<file path="src/rtl/barrett_rr_arbiter.sv">
// barrett_rr_arbiter: two-way round-robin front end for a fixed-latency barrett reducer with tagged response routing
module barrett_rr_arbiter #(
    parameter int data_size = 32,
    parameter int LATENCY   = 1
) (
    input  logic                   clk,
    input  logic                   rst,
    input  logic                   req_valid_0,
    input  logic                   req_valid_1,
    input  logic [data_size-1:0]   req_data_0,
    input  logic [data_size-1:0]   req_data_1,
    output logic                   req_ready_0,
    output logic                   req_ready_1,
    input  logic                   drain,
    output logic [data_size-1:0]   red_x,
    output logic                   red_valid,
    input  logic [data_size/2-1:0] red_result,
    output logic                   rsp_valid_0,
    output logic                   rsp_valid_1,
    output logic [data_size/2-1:0] rsp_data,
    output logic                   idle,
    output logic [15:0]            issued_count
);
    logic               last_grant;
    logic               red_id;
    logic               acc;
    logic [LATENCY-1:0] tag_v;
    logic [LATENCY-1:0] tag_id;
    logic               tv;
    logic               tid;
    always_comb begin
        req_ready_0 = !rst && !drain && req_valid_0 && (!req_valid_1 || last_grant);
        req_ready_1 = !rst && !drain && req_valid_1 && (!req_valid_0 || !last_grant);
        acc         = req_ready_0 || req_ready_1;
        tv          = tag_v[LATENCY-1];
        tid         = tag_id[LATENCY-1];
        idle        = !red_valid && !(|tag_v) && !rsp_valid_0 && !rsp_valid_1;
    end
    always_ff @(posedge clk) begin
        if (rst) begin
            last_grant   <= 1'b1;
            red_valid    <= 1'b0;
            red_id       <= 1'b0;
            red_x        <= '0;
            tag_v        <= '0;
            tag_id       <= '0;
            rsp_valid_0  <= 1'b0;
            rsp_valid_1  <= 1'b0;
            rsp_data     <= '0;
            issued_count <= '0;
        end else begin
            last_grant   <= acc ? req_ready_1 : last_grant;
            red_valid    <= acc;
            red_id       <= acc ? req_ready_1 : red_id;
            red_x        <= acc ? (req_ready_1 ? req_data_1 : req_data_0) : red_x;
            // tag enters alongside red_valid so it leaves when red_result is valid
            tag_v        <= LATENCY'({tag_v, red_valid});
            tag_id       <= LATENCY'({tag_id, red_id});
            rsp_valid_0  <= tv && !tid;
            rsp_valid_1  <= tv && tid;
            rsp_data     <= tv ? red_result : rsp_data;
            issued_count <= issued_count + 16'(acc);
        end
    end
endmodule

</file>
<file path="config.mk">
export PLATFORM = asap7
export DESIGN_NAME = barrett_rr_arbiter
export DESIGN_NICKNAME = d
export VERILOG_FILES = /design/src/rtl/barrett_rr_arbiter.sv
export SDC_FILE = /design/constraint.sdc
export NUM_CORES = 1
export LEC_CHECK = 0
export BUFFER_PORTS_ARGS = -buffer_cell BUFx2_ASAP7_75t_R
export CAP_MARGIN = 10
export CORE_ASPECT_RATIO = 2
export CORE_MARGIN = 1
export CORE_UTILIZATION = 54
export CORNER = TC
export CTS_CLUSTER_DIAMETER = 5
export DETAILED_ROUTE_END_ITERATION = 10
export GPL_ROUTABILITY_DRIVEN = 1
export PLACE_DENSITY = 0.84
export SYNTH_ARGS = -nofsm -noshare
export SYNTH_HDL_FRONTEND = slang
export SYNTH_SLANG_ARGS = --single-unit
</file>
<file path="constraint.sdc">
# times in ps, capacitances in fF
create_clock -name clk -period 470 [get_ports clk]
set_clock_uncertainty 15 [all_clocks]
set_input_delay 47 -clock clk [delete_from_list [all_inputs] [get_ports clk]]
set_output_delay 47 -clock clk [all_outputs]
set_load 0.5 [all_outputs]
</file>
# [After elaboration in Yosys (flattened, before gate mapping)]
# Cells that the tools add are included.
[totals] out_inout_bits=70 ff_bits=71
[op_classes] n_reduce_logical=23 muxes=1 addsub=1
[ops] cell="$mux W32" n=1
[ops] cell="$add A16 B1 Y16" n=1
[ops] cell="$logic_and A1 B1 Y1" n=10
[ops] cell="$logic_not A1 Y1" n=10
[ops] cell="$logic_or A1 B1 Y1" n=3

# [Logic depth before layout (Yosys ltp)]
# Gate-level depths: netlist of run 1.
[logic_depth] word_depth=6 ltp_mapped=7

# [Worst setup path after synthesis of run 1]
# OpenSTA, ideal clock, no wires.
[synth_timing] path_kind="reg-to-reg" from="register issued_count[4]" to="register issued_count[14]" arrival_ps=279.4 path_slack_ps=155.3 stages_incl_launch_ff=6 path_cell_list="DFFHQNx1 OR5x1 OR5x1 OR4x1 OAI21x1 AND3x1"
[synth_via] elab_chain_cells=1
[synth_lines] element="from (decl)" line="22" rtl="output logic [15:0] issued_count"
[synth_lines] element="from (signal assigned)" line="62" rtl="issued_count <= issued_count + 16'(acc);"
[synth_lines] element="$add A16 B1 Y16" line="62"
# Every way passes these cells.
# A chain may end at the register's enable or synchronous reset.

# [Worst setup path in the final report of run 1]
[layout_timing] from="register last_grant" to="output req_ready_1"
[layout_via] elab_chain_cells=3
[layout_lines] element="from (decl)" line="24" rtl="logic last_grant;"
[layout_lines] element="from (signal assigned)" line="52" rtl="last_grant <= acc ? req_ready_1 : last_grant;"
[layout_lines] element="$logic_not A1 Y1" line="33" rtl="req_ready_1 = !rst && !drain && req_valid_1 && (!req_valid_0 || !last_grant);"
[layout_lines] element="$logic_or A1 B1 Y1" line="33"
[layout_lines] element="$logic_and A1 B1 Y1" line="33"
[layout_lines] element="to (decl)" line="13" rtl="output logic req_ready_1,"
# Every way passes these cells.

==> out/results.txt, run 1 <==
worst slew pin tran: 188.1 ps
die area: 135.0 um^2
Skew-Pair Late Insertion Delay: 62 ps
sequential area share after synthesis: 0.4229
Rows: 49
Area Growth Syn to Fin: 30.23%
TritonCTS Buffers: 9
Finished Cell Area: 63.76 um^2
Placer Congestion: 0.5331
WL/cell: 1.534 um
GRT busiest layer: M3
post-synthesis adder-cell area fraction: 0
CTS root buffer: BUFx4
Setup CP Type: flip-flop to output pin
GRT Residual Overflow: 0
Peak VDD IR: 1.614 mV
Hold Path Class: input port to flip-flop
TritonCTS clock tree: done
Syn Nets: 479
Pint: 0.0002865 W
M4 Resource Use GR: 0.05940
H-tree levels: 3
count of buffers from port buffering: 154
# setup viols final: 0
All-Layer GR Usage: 0.09156
CP Capture Type: output pin
ANT cells: 0
Rel. slew slack: 0.4121
CP bufs+invs: 2
first-pass GRT wire length: 1.614 mm
Worst path top cell family by delay: buffers and inverters
Crit Path Max Fanout: 62
Final Max Slew Viols: 0
Resized cells post-CTS: 0
commonest cells after routing, fill and taps aside: 154 x BUFx2, 106 x INVx1, 71 x DFFHQNx1, 48 x OA211x2, 37 x NAND2x1
Sw Pwr: 0.00009627 W
largest family of logic cells by synthesized area: compound AO/OA/AOI/OAI gates
Simple-Gate Fraction of Synth Area: 0.1787
detailed placement HPWL: 773.5 um
RSZ-0062 raised after global routing: false
DRC: 0
M3 Track Usage GR: 0.1828
M2 Resource Use GR: 0.1596
Detail Route Antenna Nets: 0
post-route clock period utilization: 0.6971
Gate Count Post-Synth: 394
Synthesis Warnings: 1
Hold Buf Count CTS: 0
outcome: completed
Peak Freq: 3052 MHz
Post-Layout Cell Count: 642
PD cells: 6005 nW/um^2
drt total wl: 985 um
vias per cell: 5.707
Comb power frac: 0.135
Critical Path RT: 408 ps
commonest non-fill, non-tap cell in the layout: BUFx2
placed insts: 626
Final Hold Vio Count: 0
count of different cell masters after synthesis: 19
clock power share: 0.359
CP max-delay cell: DFFHQNx1
Pre-antenna DRT Iters: 3
final worst setup slack: 142.4 ps
Max Cap Viol: 0
critical path cell sequence: OA211x2, BUFx10, BUFx2
vias in the first global route: 3,726
Max stage delay on crit path: 66 ps
pre-CTS WS: 143.5 ps
Num Clock Sinks: 71
min cycle time layout: 327.6 ps
area fraction in compound gates after synthesis: 0.2478
mean post-synth cell area: 0.1243 um^2
Crit path arrival time: 266 ps
Floorplan Core Area: 88.59 um^2
Nets: 624
clock buffer depth: 2
placed cell areas: 61.76 um^2
CTS clock-pin slew for the worst setup and hold paths: 24 ps
area of the mapped netlist: 48.96 um^2
largest net degree at the start of global routing: 63
flops & latches, synth: 71
Die W: 8.732 um
die height: 15.46 um
# IOs: 155
layout cell share with drive strength beyond 1: 0.4688
Leakage: 57.23 nW
Post-Route Setup TNS: 0 ps
Post-CTS Setup Bufs: 0
drt initial violations: 28
xor-xnor portion of the synthesized cell area: 0.02025
sw frac: 0.2514
via count: 3,664
Starting Density: 0.5527
Reg power frac: 0.506
CP startpoint kind: flip-flop
[area by class of cell]
class                      count  area [um^2]
clock inverter                 5       0.4374
clock buffer                  11        1.560
multi-input combinational    193        21.87
sequential                    71        20.70
tap                           98        2.858
inverter                     106        4.636
fill                         464        24.83
timing repair buffer         158        11.69
[layer usage]
layer / up-vias / routed length, um / share of wire
M1: 1550 / - / -
M2: 1809 / 313 / 0.32
M3: 227 / 470 / 0.48
M4: 78 / 126 / 0.13
M5: 0 / 74 / 0.075
M6: 0 / 0 / 0
M7: - / 0 / 0
[path summary, 6_finish.rpt]
check,from,to,slack (ps),cells after the start
hold reg to reg,red_id$_SDFFE_PP0P_,tag_id$_SDFF_PP0_,37,1
setup / recovery,last_grant$_SDFFE_PP1P_,req_ready_1,142,3
setup reg to reg,issued_count[4]$_SDFF_PP0_,issued_count[14]$_SDFF_PP0_,146,5
hold / removal,red_result[14],rsp_data[14]$_SDFFE_PP0P_,4,3
[cell families after synthesis]
logic type / Yosys count
flops: 71
buf+inv: 130
simple gates: 98
xor+xnor: 6
compound gates: 89
[worst reg2reg max path: cells and delay by family, from the launching register on]
kind | cells | stage delay (ps)
compound gates | 1 | 17
simple gates | 4 | 214
flops | 1 | 69
[registers in the layout, indices dropped and copies added (netlist names)]
register,flops
issued_count,16
last_grant,1
red_id,1
red_valid,1
red_x,32
rsp_data,16
rsp_valid_0,1
rsp_valid_1,1
tag_id,1
tag_v,1
[synthesized netlist by cell type]
library cell | n | share of area
AO21x1 | 4 | 0.0071
XNOR2x1 | 2 | 0.0071
AOI21x1 | 1 | 0.0024
NOR2x1 | 5 | 0.0089
AND4x1 | 1 | 0.0021
AOI211x1 | 32 | 0.11
AND2x2 | 7 | 0.013
OR3x1 | 8 | 0.014
DFFHQNx1 | 71 | 0.42
OAI21x1 | 4 | 0.0095
BUFx2 | 24 | 0.036
OR5x1 | 5 | 0.012
OR4x1 | 1 | 0.0021
INVx1 | 106 | 0.095
NAND2x1 | 37 | 0.066
XNOR2x2 | 4 | 0.013
OA211x2 | 48 | 0.11
OR2x2 | 22 | 0.039
AND3x1 | 12 | 0.021
[per-stage QoR]
stage | power, W | hold WS, ps | util
floorplan | 0.0002289 | 35.49 | -
global placement | 0.0002527 | 37.02 | 0.6972
detailed placement | 0.0002532 | 38.09 | 0.6972
CTS | 0.0003854 | 2.248 | 0.7197
global route | 0.0003940 | 0.2219 | 0.7197
finish | 0.0003828 | 4.066 | 0.7197
[power by group through the flow]
| stage | sequential, W | combinational, W | clock, W |
|---|---|---|---|
| 3_5_place_dp | 0.000201 | 0.0000519 | 0 |
| 5_1_grt | 0.000194 | 0.0000548 | 0.000145 |
| 2_1_floorplan | 0.000200 | 0.0000287 | 0 |
| 6_report | 0.000194 | 0.0000516 | 0.000137 |
| 3_3_place_gp | 0.000201 | 0.0000515 | 0 |
| 4_1_cts | 0.000194 | 0.0000522 | 0.000139 |
(Power assumes the default switching activity.)
==> run 2: changes to the inputs <==
--- a/config.mk
+++ b/config.mk
@@ -9,12 +9,12 @@
 export CAP_MARGIN = 10
 export CORE_ASPECT_RATIO = 2
 export CORE_MARGIN = 1
-export CORE_UTILIZATION = 54
+export CORE_UTILIZATION = 45
 export CORNER = TC
 export CTS_CLUSTER_DIAMETER = 5
 export DETAILED_ROUTE_END_ITERATION = 10
 export GPL_ROUTABILITY_DRIVEN = 1
-export PLACE_DENSITY = 0.84
+export PLACE_DENSITY = 0.75
 export SYNTH_ARGS = -nofsm -noshare
 export SYNTH_HDL_FRONTEND = slang
 export SYNTH_SLANG_ARGS = --single-unit
==> constraint.sdc (replaced) <==
# times in ps, capacitances in fF
create_clock -name clk -period 290 [get_ports clk]
set_clock_uncertainty 15 [all_clocks]
set_input_delay 29 -clock clk [delete_from_list [all_inputs] [get_ports clk]]
set_output_delay 29 -clock clk [all_outputs]
set_load 0.5 [all_outputs]
==> run 2 against run 1 <==
Sequential share of layout area fell by 3.4 points. Sequential power grew 61%. Worst setup slack got worse by 140 ps. Clock-buffer cell count rose by 2. Sequential cell count unchanged. Final cell count up 16%. Power grew 67%. Hold slack better by 0.45 ps. Via count increased by 12%.
==> out/results.txt, run 2 (synthesis gave the netlist of run 1 again) <==
outcome: completed (unchanged)
Leakage: 67.76 nW (was 57.23 nW)
via count: 4,105 (was 3,664)
layout cell share with drive strength beyond 1: 0.5470 (was 0.4688)
TritonCTS Buffers: 9 (unchanged)
WL/cell: 1.477 um (was 1.534 um)
Starting Density: 0.4572 (was 0.5527)
Detail Route Antenna Nets: 0 (unchanged)
# IOs: 155 (unchanged)
Peak VDD IR: 2.935 mV (was 1.614 mV)
GRT Residual Overflow: 0 (unchanged)
Largest Register: red_x (unchanged)
die height: 16.75 um (was 15.46 um)
Die W: 9.375 um (was 8.732 um)
M3 routed WL: 557 um (was 470 um)
Pre-antenna DRT Iters: 4 (was 3)
Setup CP Type: flip-flop to flip-flop (was flip-flop to output pin)
RSZ-0062 raised after global routing: true (was false)
Rows: 54 (was 49)
DRT M2 WL: 358 um (was 313 um)
count of buffers from port buffering: 154 (unchanged)
DRC: 0 (unchanged)
Max Cap Viol: 0 (unchanged)
M4 WL: 121 um (was 126 um)
Peak Freq: 3449 MHz
drt initial violations: 50 (was 28)
Hold Path Class: input port to flip-flop (unchanged)
vias per cell: 5.503 (was 5.707)
Finished Cell Area: 71.33 um^2 (was 63.76 um^2)
detailed placement HPWL: 816.6 um (was 773.5 um)
PD cells: 8975 nW/um^2 (was 6005 nW/um^2)
TritonCTS clock tree: done (unchanged)
die area: 157.0 um^2 (was 135.0 um^2)
max reg flops: 32 (unchanged)
Crit path arrival time: 326 ps (was 266 ps)
Critical Path RT: 326 ps (was 408 ps)
# setup viols final: 0 (unchanged)
first-pass GRT wire length: 1.826 mm (was 1.614 mm)
Final Max Slew Viols: 0 (unchanged)
commonest non-fill, non-tap cell in the layout: BUFx2 (unchanged)
Top Registers: red_x (32), issued_count (16), rsp_data (16) (unchanged)
H-tree levels: 3 (unchanged)
Placer Congestion: 0.5422 (was 0.5331)
Floorplan Core Area: 107.1 um^2 (was 88.59 um^2)
largest net degree at the start of global routing: 40 (was 63)
Skew-Pair Late Insertion Delay: 62 ps (about the same)
clock buffer depth: 2 (unchanged)
Crit Path Max Fanout: 5 (was 62)
Rel. slew slack: 0.5680 (was 0.4121)
worst slew pin tran: 138.2 ps (was 188.1 ps)
post-route clock period utilization: 0.9998
Post-Route Setup TNS: 0 ps (unchanged)
CP startpoint kind: flip-flop (unchanged)
CTS clock-pin slew for the worst setup and hold paths: 24 ps (about the same)
Nets: 718 (was 624)
All-Layer GR Usage: 0.08937 (was 0.09156)
placed cell areas: 63.54 um^2 (was 61.76 um^2)
vias in the first global route: 4,363 (was 3,726)
Num Clock Sinks: 71 (unchanged)
ANT cells: 0 (unchanged)
Filler Cells Inserted: 585 (was 464)
CP Capture Type: flip-flop (was output pin)
Final Hold Vio Count: 0 (unchanged)
CTS root buffer: BUFx4 (unchanged)
commonest cells after routing, fill and taps aside: 228 x BUFx2, 106 x INVx1, 71 x DFFHQNx1, 48 x OA211x2, 37 x NAND2x1 (was 154 x BUFx2, 106 x INVx1, 71 x DFFHQNx1, 48 x OA211x2, 37 x NAND2x1)
min cycle time layout: 289.9 ps
Area Growth Syn to Fin: 45.68% (was 30.23%)
drt total wl: 1.102 mm (was 985 um)
run 2: worst paths after layout:
check	from	end	slack (ps)	cells after the start
worst min register to register	red_id$_SDFFE_PP0P_	tag_id$_SDFF_PP0_	38	1
worst max-delay path	issued_count[2]$_SDFF_PP0_	issued_count[14]$_SDFF_PP0_	0.05	5
worst min-delay path	red_result[11]	rsp_data[11]$_SDFFE_PP0P_	5	3
worst max register to register	issued_count[2]$_SDFF_PP0_	issued_count[14]$_SDFF_PP0_	0.05	5
run 2: repair_timing:
item | 4_1_cts | 5_1_grt
pin swaps | 2 | 3
hold buffers | 67 | 6
setup buffers | 2 | 2
endpoints found under the setup margin | 4 | 5
hold endpoints to repair | 34 | 6
resized for setup | 1 | 1
run 2: power by group:
| group | switching [W] | internal, W | leakage (nW) |
|---|---|---|---|
| combinational | 0.0000438 | 0.0000595 | 49.4 |
| sequential | 0.00000740 | 0.000305 | 15.8 |
| clock | 0.000105 | 0.000119 | 2.58 |
| total | 0.000156 | 0.000484 | 67.8 |
run 2: cell type report:
type	instances	area, um^2	area share
Clock inverter	3	0.2479	0.003475
Sequential cell	71	20.70	0.2903
Timing Repair Buffer	252	18.97	0.2659
Multi-Input combinational cell	193	21.87	0.3066
Tap cell	108	3.149	0.04415
Clock buffer	13	1.750	0.02453
Inverter	106	4.636	0.06500
run 2: layer usage:
layer,track usage,share of wire,up-vias
M1,-,-,1739
M2,0.1502,0.32,2052
M3,0.1907,0.51,232
M4,0.05535,0.11,82
M5,0.04055,0.058,0
M6,0,0,0
M7,0,0,-
run 2: through the flow:
stage | setup slack [ps] | hold WS, ps | instances | total power [W] | util
after floorplan | -19.02 | 35.49 | 394 | 0.0003709 | -
after global placement | -2.031 | 38.03 | 653 | 0.0004118 | 0.5934
after detailed placement | -6.653 | 37.94 | 653 | 0.0004125 | 0.5934
after CTS | -2.900 | 0.5594 | 738 | 0.0006418 | 0.6599
after global routing | -5.615 | 0.4789 | 746 | 0.0006587 | 0.6661
final | 0.05138 | 4.515 | 746 | 0.0006401 | 0.6661
run 2: critical path: stages, from the launching register on:
cell      delay, ps
DFFHQNx1         57
OR5x1            50
OR5x1            61
OR4x1            53
OAI21x1          16
AND3x1           25
==> run 3: changes to the inputs <==
--- a/config.mk
+++ b/config.mk
@@ -9,12 +9,12 @@
 export CAP_MARGIN = 10
 export CORE_ASPECT_RATIO = 2
 export CORE_MARGIN = 1
-export CORE_UTILIZATION = 45
+export CORE_UTILIZATION = 46
 export CORNER = TC
-export CTS_CLUSTER_DIAMETER = 5
+export CTS_BUF_LIST = BUFx8_ASAP7_75t_R
 export DETAILED_ROUTE_END_ITERATION = 10
 export GPL_ROUTABILITY_DRIVEN = 1
-export PLACE_DENSITY = 0.75
+export PLACE_DENSITY = 0.76
 export SYNTH_ARGS = -nofsm -noshare
 export SYNTH_HDL_FRONTEND = slang
 export SYNTH_SLANG_ARGS = --single-unit
==> run 3 against run 2 <==
Utilization decreased by 2.9 points. Sequential share of layout area grew 2.4 points. Clock-buffer cell count shrank 4. Final area is 7.6% lower. First-iteration DRC count shrank 40%. Maximum frequency rose by 0.84%. Non-clock buffer count is 74 lower. Die area fell by 1.8%. Global-route usage fell by 0.65 points. Hold slack got worse by 2.4 ps.
==> out/results.txt, run 3 (synthesis gave the netlist of run 1 again) <==
outcome: completed (unchanged)
pre-CTS WS: -2.626 ps (was -6.653 ps)
Skew-Pair Late Insertion Delay: 53 ps (was 62 ps)
first-pass GRT wire length: 1.672 mm (was 1.826 mm)
Post-Route Setup TNS: 0 ps (unchanged)
Floorplan Core Area: 103.5 um^2 (was 107.1 um^2)
Peak VDD IR: 2.885 mV (was 2.935 mV)
Post-Layout Cell Count: 670 (was 746)
clock buffer depth: 2 (unchanged)
CP max-delay cell: OR5x1 (unchanged)
Pre-antenna DRT Iters: 4 (unchanged)
Max stage delay on crit path: 59 ps (was 61 ps)
hold_ws: 2.104 ps (was 4.515 ps)
commonest non-fill, non-tap cell in the layout: BUFx2 (unchanged)
Crit path arrival time: 316 ps (was 326 ps)
detailed placement HPWL: 819.6 um (was 816.6 um)
Setup CP Type: flip-flop to flip-flop (unchanged)
Leakage: 61.22 nW (was 67.76 nW)
Crit Path Max Fanout: 4 (was 5)
Detail Route Antenna Nets: 0 (unchanged)
TritonCTS clock tree: done (unchanged)
CTS root buffer: BUFx8 (was BUFx4)
max reg flops: 32 (unchanged)
Rel. slew slack: 0.5200 (was 0.5680)
count of buffers from port buffering: 154 (unchanged)
# IOs: 155 (unchanged)
Placer Congestion: 0.5248 (was 0.5422)
Resized cells post-CTS: 0 (was 1)
drt total wl: 1.030 mm (was 1.102 mm)
Filler Cells Inserted: 598 (was 585)
critical path cell sequence: OR5x1, OR5x1, BUFx3, OR3x1, NAND2x1, AND3x1 (was OR5x1, OR5x1, OR4x1, OAI21x1, AND3x1)
Hold Path Class: input port to flip-flop (unchanged)
Max Cap Viol: 0 (unchanged)
Peak Freq: 3478 MHz (was 3449 MHz)
min cycle time layout: 287.5 ps (was 289.9 ps)
via count: 3,790 (was 4,105)
placed insts: 650 (was 653)
GRT Residual Overflow: 0 (unchanged)
worst slew pin tran: 153.6 ps (was 138.2 ps)
layout cell share with drive strength beyond 1: 0.4876 (was 0.5470)
vias per cell: 5.657 (was 5.503)
commonest cells after routing, fill and taps aside: 156 x BUFx2, 106 x INVx1, 71 x DFFHQNx1, 48 x OA211x2, 37 x NAND2x1 (was 228 x BUFx2, 106 x INVx1, 71 x DFFHQNx1, 48 x OA211x2, 37 x NAND2x1)
Rows: 53 (was 54)
Final Max Slew Viols: 0 (unchanged)
Largest Register: red_x (unchanged)
Top Registers: red_x (32), issued_count (16), rsp_data (16) (unchanged)
Starting Density: 0.4728 (was 0.4572)
Final Power: 0.0006335 W (was 0.0006401 W)
DRC: 0 (unchanged)
# setup viols final: 0 (unchanged)
Area Growth Syn to Fin: 34.66% (was 45.68%)
Nets: 644 (was 718)
CP startpoint kind: flip-flop (unchanged)
RSZ-0062 raised after global routing: true (unchanged)
Critical Path RT: 318 ps (was 326 ps)
Num Clock Sinks: 71 (unchanged)
CTS clock-pin slew for the worst setup and hold paths: 17 ps (was 24 ps)
die area: 154.2 um^2 (was 157.0 um^2)
largest net degree at the start of global routing: 39 (was 40)
final worst setup slack: 2.479 ps (was 0.05138 ps)
TritonCTS Buffers: 9 (unchanged)
drt initial violations: 30 (was 50)
Final Hold Vio Count: 0 (unchanged)
H-tree levels: 3 (unchanged)
ANT cells: 0 (unchanged)
All-Layer GR Usage: 0.08291 (was 0.08937)
WL/cell: 1.537 um (was 1.477 um)
PD cells: 9609 nW/um^2 (was 8975 nW/um^2)
vias in the first global route: 3,861 (was 4,363)
Die W: 9.294 um (was 9.375 um)
cell repeated most along the worst path: OR5x1 (unchanged)
CP Capture Type: flip-flop (unchanged)
post-route clock period utilization: 0.9915 (was 0.9998)
die height: 16.59 um (was 16.75 um)
[run 3: cell types whose count changed in the layout (fill, tap and decap cells not counted), sizes merged]
cell  previous run  this run
INV            109       113
BUF            265       187
[run 3: worst paths after layout]
path	startpoint	endpoint	slack, ps	depth (start not counted)
setup / recovery	issued_count[1]$_SDFF_PP0_	issued_count[12]$_SDFF_PP0_	2	6
hold / removal	req_data_0[17]	red_x[17]$_SDFFE_PP0P_	2	4
setup reg to reg	issued_count[1]$_SDFF_PP0_	issued_count[12]$_SDFF_PP0_	2	6
hold reg to reg	red_id$_SDFFE_PP0P_	tag_id$_SDFF_PP0_	37	1
[run 3: timing repair]
action / CTS / global route
setup buffers: 0 / 2
endpoints found under the hold margin: 1 / 1
endpoints found under the setup margin: 0 / 1
hold buffers: 1 / 1
[run 3: cell type report]
class	instances	area, um^2	share of cell area
multi-input combinational	193	21.87	0.3317
clock buffer	9	1.575	0.02388
clock inverter	7	0.5832	0.008846
timing repair buffer	178	13.47	0.2043
tap	106	3.091	0.04688
sequential	71	20.70	0.3140
inverter	106	4.636	0.07032
[run 3: critical path, delay by kind of cell, from the launching register on]
family,cells,cell delay [ps]
buffers and inverters,1,26
and+or+nand+nor,5,182
DFF,1,54
[run 3: where the power goes]
part,internal [W],switching [W],total (W)
registers,0.000308,0.00000755,0.000315
logic,0.0000475,0.0000392,0.0000867
clock network,0.000116,0.000115,0.000231
total,0.000472,0.000162,0.000634
[run 3: layer usage]
layer | wire length (um) | global-route usage
M7 | 0 | 0
M6 | 0 | 0
M5 | 63 | 0.04022
M4 | 101 | 0.04332
M3 | 519 | 0.1735
M2 | 345 | 0.1477
[run 3: metrics by stage]
| stage | area [um^2] | utilization |
|---|---|---|
| after floorplan | 48.96 | - |
| after CTS | 65.68 | 0.6343 |
| after global routing | 65.93 | 0.6367 |
| after detailed placement | 63.45 | 0.6128 |
| final | 65.93 | 0.6367 |
| after global placement | 63.45 | 0.6128 |
